**src/rtl/run_sequencer.sv**
```systemverilog
// Program-slot run sequencer: loads a slot base address, steps the fetch
// address with stall/halt/branch control, and faults on timeout or slot escape.
module run_sequencer #(
    parameter int D       = 8,
    parameter int NP      = 4,
    parameter int TW      = 16,
    parameter int MAX_CYC = 1000,
    localparam int SW     = $clog2(NP)
) (
    input  logic          clk,
    input  logic          reset,
    input  logic          req,
    input  logic [SW-1:0] prog_sel,
    input  logic          branch,
    input  logic [D-1:0]  target,
    input  logic          halt,
    input  logic          stall,
    output logic [D-1:0]  prog_ctr,
    output logic          busy,
    output logic          done,
    output logic          fault,
    output logic [TW-1:0] cyc_cnt
);

    localparam logic [2:0] S_IDLE  = 3'd0;
    localparam logic [2:0] S_LOAD  = 3'd1;
    localparam logic [2:0] S_RUN   = 3'd2;
    localparam logic [2:0] S_DONE  = 3'd3;
    localparam logic [2:0] S_FAULT = 3'd4;

    localparam logic [D-1:0]  SEG_MASK = D'((2 ** (D - SW)) - 1);
    localparam logic [TW-1:0] CYC_LAST = TW'(MAX_CYC - 1);

    logic [2:0]    state_q, state_d;
    logic [D-1:0]  pc_q, pc_d;
    logic [TW-1:0] cyc_q, cyc_d;
    logic [SW-1:0] slot_q, slot_d;

    logic [D:0] br_sum;
    logic       br_out;
    logic       seg_end;
    logic       halting;

    // Branch sum carries one extra bit so both underflow and overflow land
    // with the top bit set and are caught as leaving the slot.
    assign br_sum  = {1'b0, pc_q} + {target[D-1], target};
    assign br_out  = br_sum[D] || (br_sum[D-1 -: SW] != slot_q);
    assign seg_end = (pc_q & SEG_MASK) == SEG_MASK;
    assign halting = halt && !stall;

    always_comb begin
        state_d = state_q;
        pc_d    = pc_q;
        cyc_d   = cyc_q;
        slot_d  = slot_q;
        case (state_q)
            S_IDLE: begin
                if (req) begin
                    slot_d  = prog_sel;
                    state_d = S_LOAD;
                end
            end
            S_LOAD: begin
                pc_d    = D'(slot_q) << (D - SW);
                cyc_d   = '0;
                state_d = S_RUN;
            end
            S_RUN: begin
                // The count advances only while the run continues, so on exit
                // it holds the index of the final RUN cycle.
                if (cyc_q == CYC_LAST && !halting) begin
                    state_d = S_FAULT;
                end else if (stall) begin
                    cyc_d = cyc_q + TW'(1);
                end else if (halt) begin
                    state_d = S_DONE;
                end else if (branch) begin
                    if (br_out) begin
                        state_d = S_FAULT;
                    end else begin
                        pc_d  = br_sum[D-1:0];
                        cyc_d = cyc_q + TW'(1);
                    end
                end else if (seg_end) begin
                    state_d = S_DONE;
                end else begin
                    pc_d  = pc_q + D'(1);
                    cyc_d = cyc_q + TW'(1);
                end
            end
            S_DONE, S_FAULT: begin
                if (!req) state_d = S_IDLE;
            end
            default: state_d = S_IDLE;
        endcase
    end

    always_ff @(posedge clk) begin
        if (reset) begin
            state_q <= S_IDLE;
            pc_q    <= '0;
            cyc_q   <= '0;
            slot_q  <= '0;
        end else begin
            state_q <= state_d;
            pc_q    <= pc_d;
            cyc_q   <= cyc_d;
            slot_q  <= slot_d;
        end
    end

    assign prog_ctr = pc_q;
    assign cyc_cnt  = cyc_q;
    assign busy     = (state_q == S_LOAD) || (state_q == S_RUN);
    assign done     = (state_q == S_DONE) || (state_q == S_FAULT);
    assign fault    = (state_q == S_FAULT);

endmodule

```
**config.mk**
```make
export PLATFORM = ihp-sg13g2
export DESIGN_NAME = run_sequencer
export DESIGN_NICKNAME = d
export VERILOG_FILES = /design/src/rtl/run_sequencer.sv
export SDC_FILE = /design/constraint.sdc
export NUM_CORES = 1
export LEC_CHECK = 0
export BUFFER_PORTS_ARGS = -buffer_cell sg13g2_buf_1
export CORE_ASPECT_RATIO = 0.9
export CORE_MARGIN = 20
export CORE_UTILIZATION = 59
export CTS_BUF_LIST = sg13g2_buf_8
export CTS_CLUSTER_SIZE = 6
export DETAILED_ROUTE_END_ITERATION = 16
export PLACE_DENSITY = 0.82
export SYNTH_ARGS = -nofsm -noshare
export SYNTH_HDL_FRONTEND = slang
export SYNTH_SLANG_ARGS = --single-unit
```
**constraint.sdc**
```tcl
create_clock -name clk -period 5.6 [get_ports clk]
set_input_delay 0.56 -clock clk [delete_from_list [all_inputs] [get_ports clk]]
set_output_delay 0.56 -clock clk [all_outputs]
set_load 0.05 [all_outputs]
```
**ihp-sg13g2_excerpts/config.mk**
```make
# Excerpt of ihp-sg13g2/config.mk
# The design's config.mk overrides what is set with ?=.
export DONT_USE_CELLS += \
sg13g2_lgcp_1 \
sg13g2_sighold \
sg13g2_slgcp_1 \
sg13g2_dfrbp_2
export MIN_ROUTING_LAYER    ?= Metal2
export MAX_ROUTING_LAYER    ?= Metal5
```
**ihp-sg13g2_excerpts/tech.lef**
```lef
# Excerpt of ihp-sg13g2/lef/sg13g2_tech.lef
LAYER Metal1
  TYPE ROUTING ;
  DIRECTION HORIZONTAL ;
  PITCH 0.42 ;
  WIDTH 0.16 ;
END Metal1
LAYER Metal2
  TYPE ROUTING ;
  DIRECTION VERTICAL ;
  PITCH 0.48 ;
  WIDTH 0.20 ;
END Metal2
LAYER Metal3
  TYPE ROUTING ;
  DIRECTION HORIZONTAL ;
  PITCH 0.42 ;
  WIDTH 0.20 ;
END Metal3
LAYER Metal4
  TYPE ROUTING ;
  DIRECTION VERTICAL ;
  PITCH 0.48 ;
  WIDTH 0.20 ;
END Metal4
LAYER Metal5
  TYPE ROUTING ;
  DIRECTION HORIZONTAL ;
  PITCH 0.42 ;
  WIDTH 0.20 ;
END Metal5
# Excerpt of ihp-sg13g2/lef/sg13g2_stdcell.lef
SITE CoreSite
  CLASS CORE ;
  SIZE 0.48 BY 3.78 ;
END CoreSite
```
**ihp-sg13g2_excerpts/setRC.tcl**
```tcl
# Excerpt of ihp-sg13g2/setRC.tcl
# kohm/um and pF/um, for estimates until the routed wires are extracted.
set_layer_rc -layer Metal2 -resistance 2.53519E-03 -capacitance 1.69121E-04
set_layer_rc -layer Metal3 -resistance 1.54329E-03 -capacitance 1.82832E-04
set_layer_rc -layer Metal4 -resistance 6.31424E-04 -capacitance 1.66454E-04
set_layer_rc -layer Metal5 -resistance 6.84051E-04 -capacitance 8.57431E-05
set_wire_rc -signal -resistance 2.07259E-03 -capacitance 1.73072E-04
set_wire_rc -clock -resistance 2.48603E-03 -capacitance 1.44812E-04
```
**ihp-sg13g2_excerpts/cells.lib**
```liberty
/* Parts of the Liberty data used for synthesis and timing (excerpt, values as in the source). It
   holds, for a selection of cell families, the type with the most total area after synthesis (run
   1). Some cells of the worst setup path after synthesis (run 1) are included. Delay tables are
   given for some arcs of that path, cut to the rows and columns near its slews and loads. Where
   several tables fit an arc's edges, the slowest sets its delay; tables that set no delay on this
   path are left out. Everything else is left out. */
/* ihp-sg13g2/lib/sg13g2_stdcell_typ_1p20V_25C.lib */
library (sg13g2_stdcell_typ_1p20V_25C) {
  delay_model : table_lookup;
  capacitive_load_unit (1,pf);
  leakage_power_unit : "1pW";
  time_unit : "1ns";
  voltage_unit : "1V";
  input_threshold_pct_fall : 50;
  input_threshold_pct_rise : 50;
  nom_temperature : 25;
  nom_voltage : 1.2;
  output_threshold_pct_fall : 50;
  output_threshold_pct_rise : 50;
  slew_lower_threshold_pct_fall : 20;
  slew_lower_threshold_pct_rise : 20;
  slew_upper_threshold_pct_fall : 80;
  slew_upper_threshold_pct_rise : 80;
  operating_conditions (sg13g2_stdcell_typ_1p20V_25C) {
    process : 1;
    temperature : 25;
    voltage : 1.2;
  }
  lu_table_template (TIMING_DELAY_7x7ds1) {
    variable_1 : input_net_transition;
    variable_2 : total_output_net_capacitance;
  }
  cell (sg13g2_a221oi_1) {
    area : 14.5152;
    pin (Y) {
      direction : "output";
      function : "!((A1*A2)+(B1*B2)+C1)";
      timing () {
        related_pin : "A2";
        timing_sense : negative_unate;
        timing_type : combinational;
        when : "(A1 * B1 * !B2 * !C1)";
        cell_rise (TIMING_DELAY_7x7ds1) {
          index_1 ("0.0966, 0.174, 0.3294");
          index_2 ("0.001, 0.0234");
          values ( \
            "0.148888, 0.349803", \
            "0.16945, 0.373222", \
            "0.200227, 0.415539" \
          );
        }
      }
    }
    pin (A1) {
      direction : "input";
      capacitance : 0.00296655;
    }
    pin (A2) {
      direction : "input";
      capacitance : 0.00300247;
    }
    pin (B1) {
      direction : "input";
      capacitance : 0.00292453;
    }
    pin (B2) {
      direction : "input";
      capacitance : 0.00302059;
    }
    pin (C1) {
      direction : "input";
      capacitance : 0.0028559;
    }
  }
  cell (sg13g2_buf_4) {
    area : 14.5152;
    pin (X) {
      direction : "output";
      function : "A";
      timing () {
        related_pin : "A";
        timing_sense : positive_unate;
        timing_type : combinational;
        cell_rise (TIMING_DELAY_7x7ds1) {
          index_1 ("0.0186, 0.0966, 0.174");
          index_2 ("0.001, 0.0936");
          values ( \
            "0.0708627, 0.146472", \
            "0.112562, 0.189354", \
            "0.142069, 0.221334" \
          );
        }
      }
    }
    pin (A) {
      direction : "input";
      capacitance : 0.00370215;
    }
  }
  cell (sg13g2_dfrbpq_1) {
    area : 48.9888;
    cell_leakage_power : 510.516;
    pin (Q) {
      direction : "output";
      function : "IQ";
    }
    pin (CLK) {
      direction : "input";
      capacitance : 0.00276968;
    }
    pin (D) {
      direction : "input";
      capacitance : 0.00141962;
    }
    pin (RESET_B) {
      direction : "input";
      capacitance : 0.00508666;
    }
    ff (IQ,IQN) {
      clear : "RESET_B'";
      clocked_on : "CLK";
      next_state : "D";
    }
  }
  cell (sg13g2_mux2_1) {
    area : 18.144;
    pin (X) {
      direction : "output";
      function : "(!S*A0)+(S*A1)";
      timing () {
        related_pin : "S";
        timing_sense : negative_unate;
        timing_type : combinational;
        when : "(A0 * !A1)";
        cell_fall (TIMING_DELAY_7x7ds1) {
          index_1 ("0.0186, 0.0966, 0.174");
          index_2 ("0.001, 0.0234");
          values ( \
            "0.138607, 0.204684", \
            "0.171992, 0.237997", \
            "0.193266, 0.259153" \
          );
        }
      }
    }
    pin (A0) {
      direction : "input";
      capacitance : 0.00278055;
    }
    pin (A1) {
      direction : "input";
      capacitance : 0.00288461;
    }
    pin (S) {
      direction : "input";
      capacitance : 0.00505031;
    }
  }
  cell (sg13g2_nand2_2) {
    area : 10.8864;
    pin (Y) {
      direction : "output";
      function : "!(A*B)";
      timing () {
        related_pin : "B";
        timing_sense : negative_unate;
        timing_type : combinational;
        cell_fall (TIMING_DELAY_7x7ds1) {
          index_1 ("0.0186, 0.0966");
          index_2 ("0.001, 0.0468, 0.078");
          values ( \
            "0.0335398, 0.133185, 0.199677", \
            "0.0573555, 0.170153, 0.237361" \
          );
        }
      }
    }
    pin (A) {
      direction : "input";
      capacitance : 0.00559162;
    }
    pin (B) {
      direction : "input";
      capacitance : 0.00571313;
    }
  }
  cell (sg13g2_nand3_1) {
    area : 9.072;
    cell_leakage_power : 87.1848;
    pin (Y) {
      direction : "output";
      function : "!(A*B*C)";
    }
    pin (A) {
      direction : "input";
      capacitance : 0.00287977;
    }
    pin (B) {
      direction : "input";
      capacitance : 0.00300949;
    }
    pin (C) {
      direction : "input";
      capacitance : 0.00297917;
    }
  }
  cell (sg13g2_o21ai_1) {
    area : 9.072;
    cell_leakage_power : 126.64;
    pin (Y) {
      direction : "output";
      function : "!((A1+A2)*B1)";
      timing () {
        related_pin : "B1";
        timing_sense : negative_unate;
        timing_type : combinational;
        when : "(!A1 * A2)";
        cell_rise (TIMING_DELAY_7x7ds1) {
          index_1 ("0.0186, 0.0966, 0.174");
          index_2 ("0.001, 0.0234, 0.039");
          values ( \
            "0.0262113, 0.103863, 0.156151", \
            "0.049992, 0.147256, 0.200681", \
            "0.0625123, 0.18345, 0.241251" \
          );
        }
      }
    }
    pin (A1) {
      direction : "input";
      capacitance : 0.00337155;
    }
    pin (A2) {
      direction : "input";
      capacitance : 0.0033406;
    }
    pin (B1) {
      direction : "input";
      capacitance : 0.00320963;
    }
  }
}
```
* Cells and area after synthesis (run 1), for the excerpt's cell types
** Instances and area
- dfrbpq_1 :: number 29, total area 1420.7 um2
- o21ai_1 :: number 42, total area 381.0 um2
- nand3_1 :: number 26, total area 235.9 um2
- a221oi_1 :: number 7, total area 101.6 um2
- buf_4 :: number 5, total area 72.6 um2
- mux2_1 :: number 4, total area 72.6 um2
- nand2_2 :: number 2, total area 21.8 um2
- other types (30) :: number 280, total area 2802.9 um2
- total :: number 395, total area 5109.0 um2

* Worst setup path after synthesis (run 1), arc by arc
No wires, ideal clock.
** Launch
- Path kind :: input to register
- Input arrival :: 0.5600 ns
** Arc by arc
- nand2_2 :: timing arc B to Y, edge in and out rise to fall, input slew 0.0000 ns, load 0.0032 pF, cell delay 0.0324 ns, arrival at the output 0.5924 ns
- o21ai_1 :: timing arc A2 to Y, edge in and out fall to rise, input slew 0.0261 ns, load 0.0147 pF, cell delay 0.1580 ns, arrival at the output 0.7504 ns
- a21oi_2 :: timing arc A1 to Y, edge in and out rise to fall, input slew 0.1785 ns, load 0.0186 pF, cell delay 0.1322 ns, arrival at the output 0.8826 ns
- a221oi_1 :: timing arc A2 to Y, edge in and out fall to rise, input slew 0.0971 ns, load 0.0039 pF, cell delay 0.1747 ns, arrival at the output 1.0572 ns
- buf_4 :: timing arc A to X, edge in and out rise to rise, input slew 0.1192 ns, load 0.0331 pF, cell delay 0.1481 ns, arrival at the output 1.2053 ns
- mux2_1 :: timing arc S to X, edge in and out rise to fall, input slew 0.0531 ns, load 0.0030 pF, cell delay 0.1592 ns, arrival at the output 1.3645 ns
- a221oi_1 :: timing arc B2 to Y, edge in and out fall to rise, input slew 0.0359 ns, load 0.0039 pF, cell delay 0.1393 ns, arrival at the output 1.5038 ns
- buf_4 :: timing arc A to X, edge in and out rise to rise, input slew 0.1184 ns, load 0.0238 pF, cell delay 0.1399 ns, arrival at the output 1.6437 ns
- a21o_2 :: timing arc A2 to X, edge in and out rise to rise, input slew 0.0446 ns, load 0.0087 pF, cell delay 0.1145 ns, arrival at the output 1.7582 ns
- buf_8 :: timing arc A to X, edge in and out rise to rise, input slew 0.0364 ns, load 0.0358 pF, cell delay 0.0782 ns, arrival at the output 1.8364 ns
- buf_16 :: timing arc A to X, edge in and out rise to rise, input slew 0.0319 ns, load 0.0309 pF, cell delay 0.0683 ns, arrival at the output 1.9047 ns
- nand4_1 :: timing arc B to Y, edge in and out rise to fall, input slew 0.0223 ns, load 0.0031 pF, cell delay 0.0893 ns, arrival at the output 1.9940 ns
- o21ai_1 :: timing arc B1 to Y, edge in and out fall to rise, input slew 0.0817 ns, load 0.0014 pF, cell delay 0.0472 ns, arrival at the output 2.0412 ns
** End of the path
- Arrival time :: 2.0412 ns
- Data required time :: 5.4720 ns
- Slack :: 3.4308 ns

==> metrics.md, run 1 <==
| Metric | Value |
|---|---|
| P_leak | 181 nW |
| Achievable Freq | 0.319 GHz |
| Final Hold Vio Count | 0 |
| Instance count of the mapped netlist | 395 |
| Flop and latch count out of synthesis | 29 |
| Cell row count | 22 |
| Fin Setup TNS | 0 ps |
| Number of cells after detailed placement | 466 |
| Post-synthesis cell type count | 37 |
| Run status | complete, no violations |
| Final Non-Filler Cells | approximately 480 |
| Summed instance area of the synthesized netlist | 5110 um^2 |
| Clock tree buffer depth | 2 |
| Number of placed I/O pins | 43 |
| Peak supply drop | 1840 uV |
| Post-synthesis compound-gate area fraction | 0.187 |
| Power density relative to cell area | 99.2 nW/um^2 |
| Clock transition at path regs | 20 ps |
| Total clock sinks | 29 |
| Wl on Metal2 | a little over 5000 um |
| Filler Cells Inserted | 421 |
| CTS Hold Buffers Added | 0 |
| Part of the power in registers | 0.513 |
| Post-synthesis xor/xnor area fraction | 0.0114 |
| Largest incremental delay on the critical path | 540 ps |
| Share of power burned in combinational logic | 0.161 |
| Insertion delay of the later-clocked pin in the worst-skew pair | 170 ps |
| Post-layout util | 0.694 |
| Type of the worst setup path | in2reg |
| Total buffers and inverters traversed by the critical path | 3 |
| First-pass iteration count of the detailed router | 4 |
| Max-slew headroom at the worst pin | 0.762 |
| WL Metal3 | 4540 um |
| Weighted congestion at the end of routability-driven global placement | 0.504 |
| Largest net degree at the start of global routing | 9 |
| Detail-routed net length per standard cell | 21.4 um |
| Tap cells | 0 |
| Fraction of final layout cells sized beyond drive strength 1 | 0.0523 |
| Metal4 routed WL | 484 um |
| Global-route wire length before repair | between 15000 and 20000 um |
| Post-synthesis simple-gate area fraction | 0.409 |
| Post-route worst hold slack | 333 ps |
| Number of antenna violations at the first check in global routing | 0 |
| Count of final max-slew check failures | 0 |
| Internal power | approximately 0.00044 W |
| Layout net count | 493 |
| Core region area | roughly 8100 um^2 |
| Number of max-fanout violations in the final report | 0 |
| Die X | 138 um |
| Arrival time worst endpoint | about 3200 ps |
| Number of gates resized after CTS | 0 |
| Most common cell in the netlist | o21ai_1 |
| Mux contribution to synthesized area | 0.0142 |
| Number of levels the H-tree was split into | 3 |
| Detail-routed via count per cell | 6.32 |
| Detailed router's first-iteration violation count | 188 |
| Vias in the first global route | 2860 |
| Critical Path Most Common Cell | buf_1 |
| Overall via count from detail_route | 3023 |
| Overall die area | 17700 um^2 |
| Area Overhead vs Synth | 10.6% |
| Total inserted antenna cells | 0 |
| Biggest area consumer among synthesized cells | dfrbpq_1 |
| Root cell of the clock tree | buf_8 |
| Slowest CP cell | a221oi_1 |
| Sequential cell area fraction in the yosys report | 0.278 |
| Post-synth top area share | 0.278 |
| Clock Skews | a little over 4 ps |
| Switching power as a share of total power | 0.223 |
| Classification of the worst-slack hold path | reg2reg |
| Count of final setup violators | 0 |
| Post-layout worst setup margin | 2460 ps |
| Net Sw Power | 0.000125 W |
| Kind of end point of the critical path | register |
| Count of buffers inserted at the top-level ports | 42 |
| Combinational family with the most area after synthesis | simple AND/OR/NAND/NOR gates |
| Critical Path Fanout Max | 8 |
| CP required | 5640 ps |
| Period utilization | 0.560 |
| Remaining Overflow, GRT | 0 |
| Total CTS buffers | 9 |
| Post-Place Setup Slack | 2330 ps |
| Commonest cells in the synthesized netlist | o21ai_1 (42), dfrbpq_1 (29), nor2_1 (29), nand3_1 (26), nor3_1 (23) |
| Height of the die | between 100 and 150 um |
| Dominant synthesized flop cell | dfrbpq_1 |
| Family with the most delay on the worst path | compound AO/OA/AOI/OAI gates |
| Global router's overall resource usage | 0.0794 |
| Effective utilization at floorplan | 0.627 |
| Clock tree from TritonCTS | built |
| Slew at the pin closest to its max-slew limit | around 600 ps |
| Yosys Warn Count | 1 |
| Ranking of synthesized cells by area | dfrbpq_1 (28%), o21ai_1 (7.5%), nand3_1 (4.6%) |
| Routed Wire Length | 10200 um |
| Post-CTS Setup Repair Bufs | 0 |
| Max-capacitance violation count | 0 |
| Type of origin of the critical path | input port |
| Relative contribution of the clock network to total power | 0.326 |
| DRC violations left | 0 |
| Post-detailed-route count of antenna-violating nets | 0 |
| Synthesized area per cell | 12.9 um^2 |
| Minimum clock period after layout | 3140 ps |
| List of cells traversed by the critical path | buf_1 -> nand2_2 -> o21ai_1 -> a21oi_2 -> a221oi_1 -> mux2_1 -> a221oi_1 -> a21o_2 -> buf_1 -> buf_1 -> nand4_1 -> o21ai_1 |
| Detail Placement HPWL | 7980 um |
| Unrepaired setup endpoints after global routing | no |
## cells in the final DEF, fill, tap and decap left out, drive strengths merged
cell type and instances:
a22oi 9, tiehi 29, dfrbpq 29, nand4 17
or2 6, nand3 26, a21o 12, xor2 1
a221oi 7, inv 19, or4 2, and3 7
and4 1, or3 1, nor2 30, nand3b 7
nand2 20, xnor2 3, buf 82, and2 19
mux2 4, nor4 12, nand2b 20, nor2b 20
nor3 31, o21ai 42, a21oi 22
## metrics by stage
step / instance area, um^2 / total power [W]
after global placement: 5420 / 0.000376
after floorplan: 5310 / 0.000364
after global routing: 5650 / 0.000580
after CTS: 5650 / 0.000562
after detailed placement: 5420 / 0.000379
final: 5650 / 0.000561
## state kept, by name, indices dropped and copies added, names as in the netlist
name	count
cyc_cnt	16
prog_ctr	8
state_q	3
slot_q	2
## tightest hold or removal path, stage by stage (launching register included)
cell	delay, ps
dfrbpq_1	200
nand2b_1	50
o21ai_1	50
## kinds of logic (layout without fill, tap and decap cells)
| family | count (synthesis) | in the layout |
|---|---|---|
| buffers and inverters | 46 | 101 |
| other | 1 | 29 |
| and+or+nand+nor | 219 | 219 |
| AOI/OAI and AO/OA | 92 | 92 |
| xor gates and xnor gates | 4 | 4 |
| muxes | 4 | 4 |
| DFF | 29 | 29 |
## power groups by stage
stage	logic, W	registers (W)	clock network (W)
after global routing	0.0000992	0.000288	0.000193
after floorplan	0.0000734	0.000291	0
after CTS	0.0000891	0.000288	0.000185
final	0.0000902	0.000288	0.000183
after global placement	0.0000859	0.000290	0
after detailed placement	0.0000886	0.000290	0
## area by class of cell
| cell class | instances | area, um^2 | area share |
|---|---|---|---|
| clock buffers | 9 | 212 | 0.0376 |
| clock inverters | 3 | 16.3 | 0.00289 |
| inverters | 16 | 87.1 | 0.0154 |
| multi-input cells | 319 | 3180 | 0.562 |
| flip-flops and latches | 29 | 1420 | 0.251 |
| tie cells | 29 | 210 | 0.0372 |
| repair buffers | 73 | 530 | 0.0937 |
## routing by layer
layer   GRT usage  part of all wire  up-vias
Metal1          -                 -     1572
Metal2      0.204              0.51     1339
Metal3      0.125              0.44      106
Metal4          0             0.047        6
Metal5          0            0.0037        -
## worst paths after layout
| path | slack, ps | cells past startpoint | startpoint | to |
|---|---|---|---|---|
| worst min register to register | 330 | 2 | cyc_cnt[9] | cyc_cnt[9] |
| worst min-delay path | 330 | 2 | cyc_cnt[9] | cyc_cnt[9] |
| worst max-delay path | 2460 | 12 | target[0] | cyc_cnt[7] |
| worst max register to register | 2810 | 11 | prog_ctr[1] | cyc_cnt[7] |
No activity file was read; power rests on OpenSTA's default activity.
==> inputs of run 2 (changes only) <==
--- a/config.mk
+++ b/config.mk
@@ -8,11 +8,11 @@
 export BUFFER_PORTS_ARGS = -buffer_cell sg13g2_buf_1
 export CORE_ASPECT_RATIO = 0.9
 export CORE_MARGIN = 20
-export CORE_UTILIZATION = 59
+export CORE_UTILIZATION = 55
 export CTS_BUF_LIST = sg13g2_buf_8
 export CTS_CLUSTER_SIZE = 6
 export DETAILED_ROUTE_END_ITERATION = 16
-export PLACE_DENSITY = 0.82
+export PLACE_DENSITY = 0.8
 export SYNTH_ARGS = -nofsm -noshare
 export SYNTH_HDL_FRONTEND = slang
 export SYNTH_SLANG_ARGS = --single-unit
==> constraint.sdc (replaced) <==
create_clock -name clk -period 2.6 [get_ports clk]
set_input_delay 0.26 -clock clk [delete_from_list [all_inputs] [get_ports clk]]
set_output_delay 0.26 -clock clk [all_outputs]
set_load 0.05 [all_outputs]
==> run 2 against run 1 <==
Final cell count is 0.42% higher. Hold slack worse by 20 ps. Setup slack worse by 2200 ps. Global-route usage is 0.18 points lower. Sequential power is 120% higher. Wire length is 1.1% higher. First-iteration DRC count is 63% higher. Clock power is 120% higher. Clock-buffer cell count stayed put. Critical path depth stayed put. Die area is 5.1% higher. Total power is 120% higher. Critical endpoint is now cyc_cnt[0]. Largest cell class unchanged.
==> metrics.md, run 2 (synthesis results as in run 1) <==
| Metric | Value |
|---|---|
| Run status | complete, no violations |
| Start point of the critical path | target[0] |
| Largest incremental delay on the critical path | 390 ps (-150 ps) |
| Number of antenna violations at the first check in global routing | 0 (unchanged) |
| Critical Path Most Common Cell | buf_1 |
| Count of final max-slew check failures | 0 (unchanged) |
| Clock transition at path regs | 20 ps (about the same) |
| Design Area, Final | 5670 um^2 (+0.26%) |
| Max-slew headroom at the worst pin | 0.844 (+0.0818) |
| Detailed router's first-iteration violation count | 306 (+63%) |
| Number of max-fanout violations in the final report | 0 (unchanged) |
| Die X | 142 um (+2.5%) |
| Clock tree buffer depth | 2 (unchanged) |
| Top library cells by usage in the layout, fill and taps aside | buf_1 (75), o21ai_1 (42), nor2_1 (29), dfrbpq_1 (29), tiehi (29) |
| Clock tree from TritonCTS | built |
| Post-detailed-route count of antenna-violating nets | 0 (unchanged) |
| Final Hold Vio Count | 0 (unchanged) |
| Overall via count from detail_route | 2973 (-1.7%) |
| Filler Cells Inserted | 499 (+19%) |
| Worst r2r path cells | 11 (unchanged) |
| Peak supply drop | 1710 uV (-6.8%) |
| Global-route wire length before repair | 16900 um (+1.7%) |
| Worst reg2reg endpoint | cyc_cnt[0] |
| Overall die area | 18600 um^2 (+5.1%) |
| Slowest CP cell | a221oi_1 |
| Type of origin of the critical path | input port |
| First-pass iteration count of the detailed router | 4 (unchanged) |
| Global router's overall resource usage | 0.0776 (-0.00181) |
| Post-CTS Setup Repair Bufs | 0 (unchanged) |
| Total clock sinks | 29 (unchanged) |
| Number of levels the H-tree was split into | 3 (unchanged) |
| Total inserted antenna cells | 0 (unchanged) |
| Height of the die | 131 um (+2.5%) |
| Largest net degree at the start of global routing | 9 (unchanged) |
| Max FFs per register | 16 (unchanged) |
| Clock Skews | 5.81 ps (+1.71 ps) |
| Tap cells | 0 (unchanged) |
| Critical Path Fanout Max | 8 (unchanged) |
| Weighted congestion at the end of routability-driven global placement | 0.487 (-3.3%) |
| CP required | 2640 ps (-3000 ps) |
| List of cells traversed by the critical path | buf_1 -> nand2_2 -> o21ai_1 -> a21oi_2 -> a221oi_1 -> mux2_1 -> a221oi_1 -> buf_1 -> a21o_2 -> buf_1 -> nand4_1 -> a21oi_1 |
| Fraction of final layout cells sized beyond drive strength 1 | 0.0521 (-0.000218) |
| Post-route worst hold slack | 313 ps (-20.2 ps) |
| CTS Hold Buffers Added | 0 (unchanged) |
| Layout net count | 495 (+0.41%) |
| Area Overhead vs Synth | 10.9% |
| Core region area | 8810 um^2 (+8.1%) |
| Post-layout util | 0.644 (-0.0506) |
| Achievable Freq | 0.432 GHz |
| Cell row count | 23 (+4.5%) |
| Arrival time worst endpoint | 2360 ps (-820 ps) |
| Total CTS buffers | 9 (unchanged) |
| Vias in the first global route | 2901 (+1.4%) |
| Detail Placement HPWL | 8090 um (+1.3%) |
| Classification of the worst-slack hold path | in2reg |
| Type of the worst setup path | in2reg |
| P_leak | 214 nW (+19%) |
| Routed Wire Length | 10400 um (+1.1%) |
| Kind of end point of the critical path | register |
| Fin Setup TNS | 0 ps (unchanged) |
| Detail-routed via count per cell | 6.19 (-2.1%) |
| Count of final setup violators | 0 (unchanged) |
| Detail-routed net length per standard cell | 21.6 um (+0.70%) |
| Worst R2R Setup Slack | 330 ps (-2480 ps) |
| Unrepaired setup endpoints after global routing | no |
| Slew at the pin closest to its max-slew limit | 391 ps (-205 ps) |
| Number of placed I/O pins | 43 (unchanged) |
| Capturing instance or port of the critical path | cyc_cnt[0] |
| Period utilization | 0.891 |
| Number of gates resized after CTS | 0 (unchanged) |
| DRC violations left | 0 (unchanged) |
| Root cell of the clock tree | buf_8 |
| Effective utilization at floorplan | 0.580 (-0.0472) |
| Max-capacitance violation count | 0 (unchanged) |
| Minimum clock period after layout | between 2000 and 2500 ps |
| Count of buffers inserted at the top-level ports | 42 (unchanged) |
| Commonest non-fill, non-tap cell in the layout | buf_1 |
| Placement-stage cell area | 5440 um^2 (+0.27%) |
| Worst reg2reg path startpoint | prog_ctr[0] |
| Power density relative to cell area | 214 nW/um^2 (+120%) |
| Insertion delay of the later-clocked pin in the worst-skew pair | 170 ps (about the same) |
| Hold-critical path depth | 3 (+1) |
| Remaining Overflow, GRT | 0 (unchanged) |
| Total power | 0.00121 W (+120%) |
[run 2: cell type report]
cell class,count,area (um^2),share of cell area
Multi-Input combinational cell,319,3180,0.560
Sequential cell,29,1420,0.251
Timing Repair Buffer,75,544,0.0961
Clock buffer,9,212,0.0375
Tie cell,29,210,0.0371
Inverter,16,87.1,0.0154
Clock inverter,3,16.3,0.00288
[run 2: metal layers]
layer,vias to the layer above,wire length (um),track usage
Metal5,-,0,0
Metal4,0,416,0
Metal3,90,4680,0.126
Metal2,1321,5250,0.192
Metal1,1562,-,-
[run 2: report_power, final]
group	internal (W)	switching, W
registers	0.000614	0.00000519
logic	0.0000670	0.000128
clock network	0.000257	0.000143
[run 2: worst min path at each step]
| stage | startpoint | to | slack [ps] |
|---|---|---|---|
| 2_1_floorplan | state_q[0] | state_q[1] | 330 |
| 3_3_place_gp | cyc_cnt[9] | cyc_cnt[9] | 320 |
| 3_5_place_dp | cyc_cnt[7] | cyc_cnt[7] | 330 |
| 4_1_cts | req | state_q[2] | 310 |
| 5_1_grt | req | state_q[2] | 310 |
| 6_report | req | state_q[2] | 310 |
[run 2: critical path: cells and delay by family]
family,cells,cell delay (ps)
AO/OA/AOI/OAI,6,1120
buffers and inverters,3,490
multiplexers,1,250
AND/OR/NAND/NOR,2,230
[run 2: per-stage QoR]
| step | instances | setup WS [ps] |
|---|---|---|
| finish | 480 | 285 |
| CTS | 480 | 299 |
| global route | 480 | 103 |
| global placement | 468 | 255 |
| detailed placement | 468 | 122 |
| floorplan | 423 | 528 |
==> inputs of run 3 (changes only) <==
--- a/config.mk
+++ b/config.mk
@@ -6,13 +6,15 @@
 export NUM_CORES = 1
 export LEC_CHECK = 0
 export BUFFER_PORTS_ARGS = -buffer_cell sg13g2_buf_1
+export CELL_PAD_IN_SITES_DETAIL_PLACEMENT = 0
+export CELL_PAD_IN_SITES_GLOBAL_PLACEMENT = 1
 export CORE_ASPECT_RATIO = 0.9
 export CORE_MARGIN = 20
-export CORE_UTILIZATION = 55
+export CORE_UTILIZATION = 42
 export CTS_BUF_LIST = sg13g2_buf_8
 export CTS_CLUSTER_SIZE = 6
 export DETAILED_ROUTE_END_ITERATION = 16
-export PLACE_DENSITY = 0.8
+export PLACE_DENSITY_LB_ADDON = 0.1
 export SYNTH_ARGS = -nofsm -noshare
 export SYNTH_HDL_FRONTEND = slang
 export SYNTH_SLANG_ARGS = --single-unit
==> constraint.sdc (replaced) <==
create_clock -name clk -period 2.6 [get_ports clk]
set_input_delay 0.26 -clock clk [delete_from_list [all_inputs] [get_ports clk]]
set_output_delay 0.26 -clock clk [all_outputs]
set_load 0.01 [all_outputs]
==> run 3 against run 2 <==
Highest routed layer unchanged. Combinational power is 3% lower. Total power is 0.59% lower. Clock power hardly changed. Critical path depth stayed put. Largest power group unchanged. Clock skew is 3.6 ps lower.
==> metrics.md, run 3 (synthesis results as in run 1) <==
| Metric | Value |
|---|---|
| Post-route worst hold slack | 315 ps (+1.44 ps) |
| Max-slew headroom at the worst pin | 0.872 (+0.0282) |
| Count of final setup violators | 0 (unchanged) |
| Classification of the worst-slack hold path | in2reg |
| Clock tree from TritonCTS | built |
| Remaining Overflow, GRT | 0 (unchanged) |
| Area Overhead vs Synth | 11.0% |
| DRC violations left | 0 (unchanged) |
| Overall die area | 22600 um^2 (+21%) |
| First-pass iteration count of the detailed router | 4 (unchanged) |
| Family with the most delay on the worst path | compound AO/OA/AOI/OAI gates |
| CTS Hold Buffers Added | 0 (unchanged) |
| Run status | complete, no violations |
| Critical Path Most Common Cell | buf_1 |
| Critical Path Fanout Max | 8 (unchanged) |
| Total clock sinks | 29 (unchanged) |
| Minimum clock period after layout | 2360 ps (+44.4 ps) |
| Overall via count from detail_route | 2925 (-1.6%) |
| Wl on Metal2 | 5260 um (about the same) |
| Worst path depth | 12 (unchanged) |
| Global router's overall resource usage | 0.0642 (-0.0133) |
| Power density relative to cell area | 213 nW/um^2 (-0.71%) |
| Max-capacitance violation count | 0 (unchanged) |
| Effective utilization at floorplan | 0.449 (-0.131) |
| Cell row count | 26 (+13%) |
| P_leak | 369 nW (+72%) |
| Achievable Freq | 0.424 GHz (-1.9%) |
| Post-CTS Setup Repair Bufs | 0 (unchanged) |
| Commonest non-fill, non-tap cell in the layout | buf_1 |
| Total inserted antenna cells | 0 (unchanged) |
| Count of final max-slew check failures | 0 (unchanged) |
| Clock Skews | 2.17 ps (-3.65 ps) |
| Metal4 routed WL | 167 um (-60%) |
| Layout net count | 496 (+0.20%) |
| Root cell of the clock tree | buf_8 |
| Weighted congestion at the end of routability-driven global placement | 0.489 (+0.43%) |
| List of cells traversed by the critical path | buf_1 -> nand2_2 -> o21ai_1 -> a21oi_2 -> a221oi_1 -> buf_1 -> nand2_2 -> a221oi_1 -> a21o_2 -> buf_1 -> nand4_1 -> o21ai_1 |
| Hold-critical path depth | 3 (unchanged) |
| Type of the worst setup path | in2reg |
| Number of antenna violations at the first check in global routing | 0 (unchanged) |
| Unrepaired setup endpoints after global routing | no |
| Max FFs per register | 16 (unchanged) |
| Clock transition at path regs | 30 ps (about the same) |
| Core region area | 11400 um^2 (+29%) |
| Kind of end point of the critical path | register |
| Detailed router's first-iteration violation count | 164 (-46%) |
| Insertion delay of the later-clocked pin in the worst-skew pair | 170 ps (about the same) |
| Detail-routed via count per cell | 6.08 (-1.8%) |
| Number of max-fanout violations in the final report | 0 (unchanged) |
| Height of the die | 145 um (+10%) |
| Routed Wire Length | 10600 um (+2.3%) |
| Arrival time worst endpoint | 2400 ps (+40 ps) |
| Number of gates resized after CTS | 0 (unchanged) |
| WL Metal3 | 5170 um (+10%) |
| Top library cells by usage in the layout, fill and taps aside | buf_1 (76), o21ai_1 (42), nor2_1 (29), dfrbpq_1 (29), tiehi (29) |
| Slew at the pin closest to its max-slew limit | 320 ps (-70.6 ps) |
| Post-detailed-route count of antenna-violating nets | 0 (unchanged) |
| Number of placed I/O pins | 43 (unchanged) |
| Type of origin of the critical path | input port |
| Number of levels the H-tree was split into | 3 (unchanged) |
| Final Hold Vio Count | 0 (unchanged) |
| Detail Placement HPWL | 8160 um (+0.96%) |
| CP required | 2640 ps (about the same) |
| Worst r2r path cells | 11 (unchanged) |
| Slowest CP cell | a221oi_1 |
| Clock tree buffer depth | 2 (unchanged) |
| Detail-routed net length per standard cell | 22.0 um (+2.1%) |
| Tap cells | 0 (unchanged) |
| Die X | 156 um (+10%) |
| Fin Setup TNS | 0 ps (unchanged) |
| Global-route wire length before repair | 17100 um (+1.4%) |
| Fraction of final layout cells sized beyond drive strength 1 | 0.0520 (-0.000108) |
| Total buffers and inverters traversed by the critical path | 3 (unchanged) |
| Period utilization | 0.908 (+0.0171) |
| Largest incremental delay on the critical path | 330 ps (-60 ps) |
| Peak supply drop | 2360 uV (+38%) |
| Total CTS buffers | 9 (unchanged) |
| Count of buffers inserted at the top-level ports | 42 (unchanged) |
| Largest net degree at the start of global routing | 9 (unchanged) |
| Vias in the first global route | 2977 (+2.6%) |
[run 3: worst paths after layout]
path	from	end	slack, ps
max reg2reg	prog_ctr[2]	cyc_cnt[12]	300
min reg2reg	cyc_cnt[10]	cyc_cnt[10]	330
max	target[0]	cyc_cnt[12]	240
min	req	state_q[2]	310
[run 3: stage by stage]
| step | instances | instance area, um^2 | worst slack [ps] | total power [W] | util |
|---|---|---|---|---|---|
| global route | 481 | 5670 | 52.3 | 0.00126 | 0.499 |
| detailed placement | 469 | 5450 | 87.2 | 0.000813 | 0.479 |
| floorplan | 423 | 5310 | 691 | 0.000777 | - |
| global placement | 469 | 5450 | 172 | 0.000810 | 0.479 |
| finish | 481 | 5670 | 240 | 0.00121 | 0.499 |
| CTS | 481 | 5670 | 271 | 0.00122 | 0.499 |
[run 3: metal layers]
metal,up-vias,part of all wire,global-route usage
Metal1,1571,-,-
Metal2,1310,0.50,0.145
Metal3,44,0.49,0.114
Metal4,0,0.016,0.000198
Metal5,-,0,0
[run 3: final cells by class]
type | instances | area (um^2)
Timing Repair Buffer | 76 | 552
Tie cell | 29 | 210
Clock buffer | 9 | 212
Inverter | 16 | 87.1
Fill cell | 725 | 5700
Sequential cell | 29 | 1420
Clock inverter | 3 | 16.3
Multi-Input combinational cell | 319 | 3180
[run 3: worst min-delay path: cells and delay by family]
family	cells	cell delay, ps
simple gates	2	110
buf+inv	1	90
[run 3: where the power goes]
group | total [W] | internal, W | switching [W]
combinational | 0.000190 | 0.0000669 | 0.000123
clock | 0.000398 | 0.000257 | 0.000141
sequential | 0.000620 | 0.000614 | 0.00000559
